==> src/rtl/fifo_pkg.sv <==
// Shared types and constants for the fifo block and its verification element type.
package fifo_pkg;

   localparam int FIFO_DEPTH_DEF = 8;

   typedef struct packed {
      int cpf;
      int idade;
      int rg;
   } person_t;

endpackage

==> src/rtl/fifo_ptr_ctrl.sv <==
// Read/write pointers, occupancy counter and push/pop acceptance for the fifo.
module fifo_ptr_ctrl
   import fifo_pkg::*;
#(
   parameter int BUFF_SIZE = FIFO_DEPTH_DEF,
   parameter int PW        = $clog2(BUFF_SIZE),
   parameter int CW        = $clog2(BUFF_SIZE + 1)
) (
   input  logic          clk,
   input  logic          rst,
   input  logic          push,
   input  logic          pop,
   output logic          push_ok,
   output logic          pop_ok,
   output logic [PW-1:0] rd_ptr,
   output logic [PW-1:0] wr_ptr,
   output logic [CW-1:0] count,
   output logic          full,
   output logic          empty
);

   logic [PW-1:0] rd_ptr_q, rd_ptr_d;
   logic [PW-1:0] wr_ptr_q, wr_ptr_d;
   logic [CW-1:0] count_q, count_d;

   assign full  = (count_q == CW'(BUFF_SIZE));
   assign empty = (count_q == '0);

   // A pop at full frees the slot the same edge, so the push rides along.
   assign pop_ok  = pop && !empty;
   assign push_ok = push && (!full || pop_ok);

   always_comb begin
      rd_ptr_d = rd_ptr_q;
      wr_ptr_d = wr_ptr_q;
      count_d  = count_q;
      if (pop_ok)
         rd_ptr_d = (rd_ptr_q == PW'(BUFF_SIZE - 1)) ? '0 : rd_ptr_q + 1'b1;
      if (push_ok)
         wr_ptr_d = (wr_ptr_q == PW'(BUFF_SIZE - 1)) ? '0 : wr_ptr_q + 1'b1;
      case ({push_ok, pop_ok})
         2'b10:   count_d = count_q + 1'b1;
         2'b01:   count_d = count_q - 1'b1;
         default: count_d = count_q;
      endcase
   end

   always_ff @(posedge clk or negedge rst) begin
      if (!rst) begin
         rd_ptr_q <= '0;
         wr_ptr_q <= '0;
         count_q  <= '0;
      end else begin
         rd_ptr_q <= rd_ptr_d;
         wr_ptr_q <= wr_ptr_d;
         count_q  <= count_d;
      end
   end

   assign rd_ptr = rd_ptr_q;
   assign wr_ptr = wr_ptr_q;
   assign count  = count_q;

endmodule

==> src/rtl/fifo.sv <==
// Single-clock FIFO generic over element type; registered data_out, no fall-through.
module fifo
   import fifo_pkg::*;
#(
   parameter int  BUFF_SIZE = FIFO_DEPTH_DEF,
   parameter type dtype     = logic [7:0]
) (
   input  logic                         clk,
   input  logic                         rst,
   input  logic                         push,
   input  logic                         pop,
   input  dtype                         data_in,
   output dtype                         data_out,
   output logic                         full,
   output logic                         empty,
   output logic [$clog2(BUFF_SIZE+1)-1:0] count
);

   localparam int PW = $clog2(BUFF_SIZE);
   localparam int CW = $clog2(BUFF_SIZE + 1);

   logic          push_ok, pop_ok;
   logic [PW-1:0] rd_ptr, wr_ptr;
   dtype          mem [BUFF_SIZE];
   dtype          data_out_q;

   fifo_ptr_ctrl #(
      .BUFF_SIZE (BUFF_SIZE),
      .PW        (PW),
      .CW        (CW)
   ) u_ptr_ctrl (
      .clk     (clk),
      .rst     (rst),
      .push    (push),
      .pop     (pop),
      .push_ok (push_ok),
      .pop_ok  (pop_ok),
      .rd_ptr  (rd_ptr),
      .wr_ptr  (wr_ptr),
      .count   (count),
      .full    (full),
      .empty   (empty)
   );

   // Storage is never reset; pop_ok guarantees only written slots are read.
   always_ff @(posedge clk) begin
      if (push_ok)
         mem[wr_ptr] <= data_in;
   end

   always_ff @(posedge clk or negedge rst) begin
      if (!rst)
         data_out_q <= '0;
      else if (pop_ok)
         data_out_q <= mem[rd_ptr];
   end

   assign data_out = data_out_q;

endmodule

==> config.mk <==
export PLATFORM = asap7
export DESIGN_NAME = fifo
export DESIGN_NICKNAME = d
export VERILOG_FILES = /design/src/rtl/fifo_pkg.sv /design/src/rtl/fifo_ptr_ctrl.sv /design/src/rtl/fifo.sv
export SDC_FILE = /design/constraint.sdc
export NUM_CORES = 1
export LEC_CHECK = 0
export ABC_CLOCK_PERIOD_IN_PS = 1360
export BUFFER_PORTS_ARGS = -buffer_cell BUFx2_ASAP7_75t_R
export CORE_MARGIN = 1.2
export CORE_UTILIZATION = 66
export CORNER = WC
export CTS_CLUSTER_DIAMETER = 20
export DETAILED_ROUTE_END_ITERATION = 10
export GPL_TIMING_DRIVEN = 0
export PLACE_DENSITY = 0.88
export SLEW_MARGIN = 10
export SYNTH_ARGS = -nofsm -noshare
export SYNTH_HDL_FRONTEND = slang
export SYNTH_SLANG_ARGS = --single-unit
==> constraint.sdc <==
# times in ps, capacitances in fF
create_clock -name clk -period 1360 [get_ports clk]
set_input_delay 408 -clock clk [delete_from_list [all_inputs] [get_ports clk]]
set_output_delay 408 -clock clk [all_outputs]
set_load 10 [all_outputs]
== Word level (Yosys, flattened, before mapping) ==
Memory sizes are Yosys's and may differ from the RTL's. A register that Yosys moved wholly into a read port is not among the register bits.
Index checks and enable logic that the tools add are counted.
Storage, ports and cells
  memories kept: 1
  bits in read-only memories: 0
  bits of input ports: 12
  flip-flop bits (word level): 10
  RAM bits: 64
  output and inout bits: 14
  latch bits: 0
  word-level logic and storage cells: 26
Memory list
  mem: words 8, bits a word 8, read ports 1, clocked after Yosys merged registers in 1, wr ports 1, line fifo.sv:24  | dtype mem [BUFF_SIZE];
Operators by class
  muxes and demuxes: 5
  shifts and indexed selects: 0
  order comparisons: 0
  eq/ne operators: 5
  multipliers: 0
  $add $sub $neg: 4
  reductions and logical operators: 8
  div/mod/pow operators: 0
  bitwise logic cells: 0
Operator list (count)
  $pmux 4 s2: 1
  $add 3x1->3 const B: 2
  $eq 3x3->1 const B: 2
  $mux 3: 2
  $add 4x1->4 const B: 1
  $eq 4x4->1 const B: 1
  $logic_not 4->1: 1
  $sub 4x1->4 const B: 1
  $logic_not 1->1: 3
  $eq 2x1->1 const B: 1
  $eq 2x2->1 const B: 1
  $logic_and 1x1->1: 2
  $mux 1: 2
  $reduce_bool 2->1: 1
  $logic_or 1x1->1: 1

== Logic depth before layout (Yosys ltp) ==
Gate-level depths: netlist (run 1).
  word-level depth: 7
  depth in mapped cells: 10
  mapped depth without buffers: 8

== By module ==
Synthesis (run 1) repeated with hierarchy kept, for this count alone.
Second synthesis, totals
  cell total of the unflattened synthesis: 419
  area, all modules: 59.516 µm²
Modules (own cells, without submodules)
  fifo: instances 1, area each 49.514 µm², sequential area each 21.695 µm², cells each 347
  fifo_ptr_ctrl: instances 1, area each 10.002 µm², sequential area each 3.791 µm², cells each 72

== Worst setup path before layout (run 1) ==
OpenSTA, ideal clock, no wires.
  path type: input-to-reg
  start: input pop
  end: register u_ptr_ctrl.count_q[1], in the netlist u_ptr_ctrl.count[1]
  stages on the path: 6
  required time: 1320.0 ps
  buffers on the path: 0
  arrival: 684.5 ps
  path slack: 635.5 ps
  path through: INVx1 -> OR3x1 -> INVx1 -> FAx1 -> OA211x2 -> AOI221x1
Between the ends
  cells in the longest elaborated chain, start to end: 5
  elaborated cells between the ends (all ways): 7
RTL lines
  start: declaration: line fifo.sv:11  | input logic pop,
  $logic_and 1x1->1 *: line fifo_ptr_ctrl.sv:30  | assign pop_ok = pop && !empty;
  $logic_or 1x1->1: line fifo_ptr_ctrl.sv:31  | assign push_ok = push && (!full || pop_ok);
  $logic_and 1x1->1: line fifo_ptr_ctrl.sv:31
  $eq 2x1->1 or $eq 2x2->1 (tied branches): line fifo_ptr_ctrl.sv:41  | case ({push_ok, pop_ok})
  $pmux 4 s2 or $reduce_bool 2->1 (tied branches)
  end signal: assignment: line fifo_ptr_ctrl.sv:56  | count_q <= count_d;
  end: declaration: line fifo_ptr_ctrl.sv:24  | logic [CW-1:0] count_q, count_d;
Mark *: on every way between the ends. The rest lies on a longest branch, timed or not.
A chain may end at the register's enable or synchronous reset.

== Worst setup path after layout (run 1) ==
  start: register u_ptr_ctrl.count_q[1], in the netlist u_ptr_ctrl.count[1]
  end: output full
Between the ends
  cells in the longest elaborated chain, start to end: 1
RTL lines
  $eq 4x4->1: line fifo_ptr_ctrl.sv:26  | assign full = (count_q == CW'(BUFF_SIZE));
  end: declaration: line fifo.sv:14  | output logic full,
Every way passes these cells.

==> metrics.md, run 1 <==
| Metric | Value |
|---|---|
| Outcome | finished, final reports clean |
| Synth top cells by count | 68 x INVx1, 64 x DFFHQNx1, 58 x AO21x1 |
| Vias in the first global route | 3970 |
| CTS Buffer Depth | 2 |
| Synth top area cells | DFFHQNx1 31%, DFFASRHQNx1 11%, AO21x1 8.3% |
| Setup crit end kind | output pin |
| Mapped Cells | 463 |
| Clock latency on the worst-skew pair | 103 ps |
| Sw Pwr | 127.1 µW |
| Sequential element share of the synthesized area | 41.88% |
| Pre-CTS WS | 558.0 ps |
| Tightest Pin Transition | 117.7 ps |
| H-tree depth | 3 |
| Clock Skew | 11.63 ps |
| Via Count | 4299 |
| Via density per instance | 7.274 |
| Mapped cell area | 60.86 µm² |
| DR pass1 iterations | 4 |
| PostCTS Resize Cnt | 0 |
| Setup Buffers After CTS | 0 |
| # diodes | 0 |
| P_leak | 725.2 nW |
| Hold-fix buffers at CTS | 0 |
| Arr. time, crit path | 400 ps |
| CTS Root Cell | BUFx2 |
| RSZ-0062 raised after global routing | false |
| GRT overflow | 0 |
| Cell with the most instances after synthesis | INVx1 |
| Dpl hpwl | 843.8 µm |
| Routed Antenna Nets | 0 |
| Hold Fails Final Rpt | 0 |
| Horiz. Die Dim | 12.00 µm |
| Multi-input logic area | 28.90 µm² |
| Netlist cell types | 37 |
| Starting Density | 67.38% |
| Cell type with the largest total area after synthesis | DFFHQNx1 |
| Combinational Power Share | 51.9% |
| Async S/R FF share, synth | 21.95% |
| Total clock sinks | 82 |
| Int Power | 201.8 µW |
| TritonCTS buffer count | 9 |
| Fillers | 486 |
| Ports | 26 |
| Startpoint types | register |
| Clk slew on worst S/H paths | 61 ps |
| R2r setup slk | 837 ps |
| Final period util | 59.42% |
| Cell Pwr Density | 4894 mW/mm² |
| Fin cells | 591 |
| #FFs+latches synth | 82 |
| Setup TNS Final | 0 ps |
| YS warnings | 1 |
| Die Height | 12.00 µm |
| Smallest hold slack | 97.31 ps |
| Final Setup Violations | 0 |
| Placement Cell Area | 65.46 µm² |
| Main synth FF type | DFFHQNx1 |
| Sequential Power Share | 36.6% |
| First-pass GRT wire length | 1.927 mm |
| Switch share | 38.56% |
| Clock power frac | 11.5% |
| Top cell type's share of synthesized area | 30.67% |
| Design area | 67.36 µm² |
| DRC violations left | 0 |
| Placer's final routability congestion estimate | 0.5773 |
| CTS tree | built |
| Die ar. | 144.0 µm² |
| Min setup slack post-route | 551.8 ps |
| FP Rows | 35 |
| Routed WL per cell | 2.020 µm |
| Fin crit period | 808.2 ps |
| Slew Limit Headroom | 63.23% |
| CP Max Fanout | 7 |
| Fmax | 1237 MHz |
| PortBufs | 25 |
| Mean post-synth cell area | 0.1314 µm² |
| Power, Total | 329.6 µW |
| Max Slew Vio Count | 0 |
| Max-cap violations | 0 |
| Core Footprint | 90.32 µm² |
| GRT Util Overall | 10.12% |
| Flip-flop and latch area | 25.49 µm² |
| Fin util | 74.58% |
| Max VDD drop | 1.509 mV |
| DR iter-0 viols | 109 |
| Share of cells above drive strength 1 | 30.13% |
| CP required | 952 ps |
| Worst Hold Class | register to register |
| Area grow syn2layout | 10.69% |
| Post-layout net count | 529 |
| Post-detailed-routing wire length | 1.194 mm |
| Crit path kind | register to output pin |
| Pin count of the biggest net entering global routing | 19 |
| Placed insts | 575 |
layer usage:
metal / global-route usage, % / routed length [µm] / up-vias
M5: 2.927 / 38 / 2
M4: 2.244 / 136 / 39
M7: 0 / 0 / -
M3: 20.92 / 591 / 295
M6: 0 / 0 / 2
M1: - / - / 1646
M2: 23.05 / 429 / 2315
final cells by class:
type,instances,area share [%]
clock buffer,14,2.597
tie,18,1.169
clock inverter,2,0.2165
tap,70,3.030
timing repair buffer,25,2.706
multi-input combinational,282,42.90
sequential,82,37.84
buffer,30,5.130
inverter,68,4.416
cell families (layout without fill, tap and decap cells):
group | Yosys count | count (layout) | synth area share [%]
and+or+nand+nor | 140 | 140 | 21.39
AOI/OAI and AO/OA | 136 | 136 | 24.41
buffers and inverters | 98 | 139 | 10.57
DFF | 82 | 82 | 41.88
xor gates and xnor gates | 5 | 5 | 1.342
adders and majority gates | 1 | 1 | 0.3354
other | 1 | 18 | 0.07187
critical path: stages (launching register included):
cell and delay [ps]:
DFFASRHQNx1 133, AND3x2 72, AND2x2 36, BUFx2 56
state kept, by name, summed over array words and instances, names as in the netlist:
signal and count:
u_ptr_ctrl.rd_ptr 3, data_out 8, u_ptr_ctrl.wr_ptr 3, mem 64
u_ptr_ctrl.count 4
path summary, 6_finish.rpt:
kind                                startpoint             endpoint  depth (start not counted)
setup / recovery           u_ptr_ctrl.count[1]                 full                          3
hold / removal                       mem[2][4]            mem[2][4]                          2
setup reg to reg           u_ptr_ctrl.count[1]  u_ptr_ctrl.count[1]                          7
hold reg to reg                      mem[2][4]            mem[2][4]                          2
max in group asynchronous                  rst          data_out[6]                          1
min in group asynchronous                  rst          data_out[5]                          1
power by group through the flow:
stage | clock network, mW | registers [mW] | logic [mW]
3_5_place_dp | 0 | 0.123 | 0.169
2_1_floorplan | 0 | 0.121 | 0.147
3_3_place_gp | 0 | 0.123 | 0.167
4_1_cts | 0.0377 | 0.121 | 0.170
5_1_grt | 0.0394 | 0.122 | 0.178
6_report | 0.0379 | 0.121 | 0.171
placed cells by master, fill, tap and decap left out, drive strengths merged, types with 13 or more instances in the layout:
master | Yosys | final
AO21 | 82 | 82
INV | 68 | 70
BUF | 30 | 69
DFFHQN | 64 | 64
NOR2 | 36 | 36
NAND2 | 29 | 29
AND3 | 27 | 27
AND4 | 19 | 19
DFFASRHQN | 18 | 18
TIEHI | 1 | 18
OA21 | 17 | 17
OA211 | 14 | 14
OR4 | 13 | 13
Note: power is estimated with default switching activity, not from simulation.
==> run 2: changes to the inputs <==
ABC_CLOCK_PERIOD_IN_PS = 690   (was 1360)
CORE_UTILIZATION = 55   (was 66)
PLACE_DENSITY = 0.79   (was 0.88)
clock period = 690 ps   (was 1360 ps; I/O delays follow)
==> run 2 against run 1 <==
  * Non-clock buffer count stayed put
  * Die area is 16% higher
  * Wire length hardly changed
  * Largest cell class unchanged
  * Clock skew is 1.2 ps lower
  * Largest power group unchanged
  * Sequential share of layout area is 0.20 points lower
==> metrics.md, run 2 (synthesized netlist as in run 1, its figures left out) <==
| Metric | Value |
|---|---|
| CP Max Fanout | 7 (unchanged) |
| Routed WL per cell | 2.002 µm (-0.92%) |
| Sequential Power Share | 36.4% (-0.2 points) |
| GRT Util Overall | 9.039% (-1.1 points) |
| Via density per instance | 7.007 (-3.7%) |
| Final Setup Violations | 0 (unchanged) |
| Cell Pwr Density | 9641 mW/mm² (+97%) |
| M4 wire length | 130 µm (-4.4%) |
| Fillers | 599 (+23%) |
| Setup crit end kind | output pin |
| Critical hold path startpoint | mem[2][2] |
| Flip-flop and latch area | 25.49 µm² (unchanged) |
| Setup Buffers After CTS | 0 (unchanged) |
| FP Rows | 38 (+8.6%) |
| Slew Limit Headroom | 60.15% (-3.1 points) |
| CTS Root Cell | BUFx2 |
| P_leak | 728.8 nW (+0.50%) |
| Worst Hold Path Cells | 2 (unchanged) |
| First-pass GRT wire length | 1.916 mm (-0.57%) |
| Via Count | 4183 (-2.7%) |
| Clk slew on worst S/H paths | 64 ps (+3 ps) |
| # diodes | 0 (unchanged) |
| Hold Fails Final Rpt | 0 (unchanged) |
| Core Footprint | 107.5 µm² (+19%) |
| Setup TNS Final | 0 ps (unchanged) |
| Placer's final routability congestion estimate | 0.5703 (-1.2%) |
| Pre-CTS WS | 96.28 ps (-461.7 ps) |
| Dpl hpwl | 837.5 µm (-0.75%) |
| Fin util | 63.00% (-12 points) |
| CP required | 483 ps (-469 ps) |
| DR pass1 iterations | 4 (unchanged) |
| Fmax | 1643 MHz |
| Arr. time, crit path | 402 ps (about the same) |
| Most common cell after layout, fill and taps aside | INVx1 |
| Crit path kind | register to output pin |
| Post-layout net count | 529 (unchanged) |
| Ports | 26 (unchanged) |
| Outcome | finished, final reports clean |
| Routed Antenna Nets | 0 (unchanged) |
| Max Slew Vio Count | 0 (unchanged) |
| Starting Density | 56.62% (-11 points) |
| Sw Pwr | 249.7 µW (+96%) |
| CTS tree | built |
| Share of cells above drive strength 1 | 30.13% (unchanged) |
| R2r setup slk | 165 ps (-671 ps) |
| Tightest Pin Transition | 127.5 ps (+9.837 ps) |
| Routed length on M3 | 574 µm (-2.9%) |
| CTS Buffer Depth | 2 (unchanged) |
| Combinational Power Share | 51.3% (-0.6 points) |
| Final period util | 88.20% |
| Worst Hold Class | register to register |
| Min setup slack post-route | 81.45 ps (-470.4 ps) |
| Switch share | 38.25% (-0.31 points) |
| Commonest non-fill, non-tap cells in the layout | 68 x INVx1, 64 x DFFHQNx1, 58 x AO21x1, 47 x BUFx2, 36 x NOR2x1 |
| Multi-input logic area | 28.90 µm² (unchanged) |
| Max VDD drop | 3.760 mV (+150%) |
| RSZ-0062 raised after global routing | false |
| FF-to-FF Start | u_ptr_ctrl.count[1] |
| Pin count of the biggest net entering global routing | 19 (unchanged) |
| Die Height | 12.92 µm (+7.6%) |
| Horiz. Die Dim | 12.92 µm (+7.6%) |
| TritonCTS buffer count | 9 (unchanged) |
| Smallest hold slack | 96.03 ps (-1.280 ps) |
| Total clock sinks | 82 (unchanged) |
| Largest register FFs | 64 (unchanged) |
| WL M2 | 457 µm (+6.5%) |
| Worst-case hold path end point | mem[2][2] |
| H-tree depth | 3 (unchanged) |
| Post-detailed-routing wire length | 1.195 mm (about the same) |
| Die ar. | 166.9 µm² (+16%) |
| Worst reg2reg path depth | 8 (+1) |
| Power, Total | 652.8 µW (+98%) |
| Clock latency on the worst-skew pair | 101 ps (-2 ps) |
| Max-cap violations | 0 (unchanged) |
| Largest register by flop count | mem |
| Clock Skew | 10.40 ps (-1.234 ps) |
| GRT overflow | 0 (unchanged) |
| DR iter-0 viols | 110 (+0.92%) |
| Area grow syn2layout | 11.26% |
| Int Power | 402.4 µW (+99%) |
| Vias in the first global route | 3891 (-2.0%) |
| RR Endpoint | u_ptr_ctrl.count[2] |
| Clock power frac | 12.3% (+0.8 points) |
| DRC violations left | 0 (unchanged) |
| PostCTS Resize Cnt | 0 (unchanged) |
| PortBufs | 25 (unchanged) |
| Hold-fix buffers at CTS | 0 (unchanged) |
| Startpoint types | register |
| Fin crit period | 608.5 ps |
==> run 2: changes by cell type in the layout (fill, tap and decap cells not counted) <==
cell	before	now
BUFx4f	1	5
BUFx10	2	0
BUFx2	48	47
BUFx24	1	2
BUFx8	1	0
INVx3	2	1
==> run 2: power groups by stage <==
| stage | Sequential, mW | Clock [mW] | Combinational (mW) |
|---|---|---|---|
| after CTS | 0.238 | 0.0799 | 0.335 |
| after detailed placement | 0.243 | 0 | 0.333 |
| after global routing | 0.241 | 0.0837 | 0.351 |
| final | 0.237 | 0.0802 | 0.335 |
| after global placement | 0.242 | 0 | 0.330 |
| after floorplan | 0.239 | 0 | 0.289 |
==> run 2: worst max path at each step <==
stage	startpoint	depth (start not counted)	end	slack, ps
final	u_ptr_ctrl.count[1]	3	full	81
after global routing	u_ptr_ctrl.count[1]	3	full	62
after CTS	u_ptr_ctrl.count[1]	3	full	81
after detailed placement	pop	7	u_ptr_ctrl.count[1]	96
after global placement	pop	7	u_ptr_ctrl.count[1]	103
after floorplan	pop	6	u_ptr_ctrl.count[1]	166
==> run 2: layout make-up <==
cell class / count / area share [%]
buffer: 30 / 5.103
clock buffer: 15 / 2.950
clock inverter: 1 / 0.1077
inverter: 68 / 4.393
multi-input combinational: 282 / 42.68
sequential: 82 / 37.64
tap: 76 / 3.273
tie: 18 / 1.163
timing repair buffer: 25 / 2.692
==> run 2: worst max-delay path, stage by stage, from the launching register on <==
cell and delay, ps:
DFFASRHQNx1 135, AND3x2 71, AND2x2 36, BUFx2 56
==> run 2: routing by layer <==
| layer | part of all wire, % | up-vias | track usage [%] |
|---|---|---|---|
| M1 | - | 1646 | - |
| M2 | 38 | 2269 | 21.36 |
| M3 | 48 | 241 | 17.69 |
| M4 | 11 | 27 | 2.539 |
| M5 | 2.8 | 0 | 2.640 |
| M6 | 0 | 0 | 0 |
| M7 | 0 | - | 0 |
==> run 2: stage by stage <==
stage,instance area (µm²),std cells
final,67.71,597
after global routing,67.71,597
after CTS,67.71,597
after detailed placement,65.64,581
after global placement,65.64,581
after floorplan,61.60,480
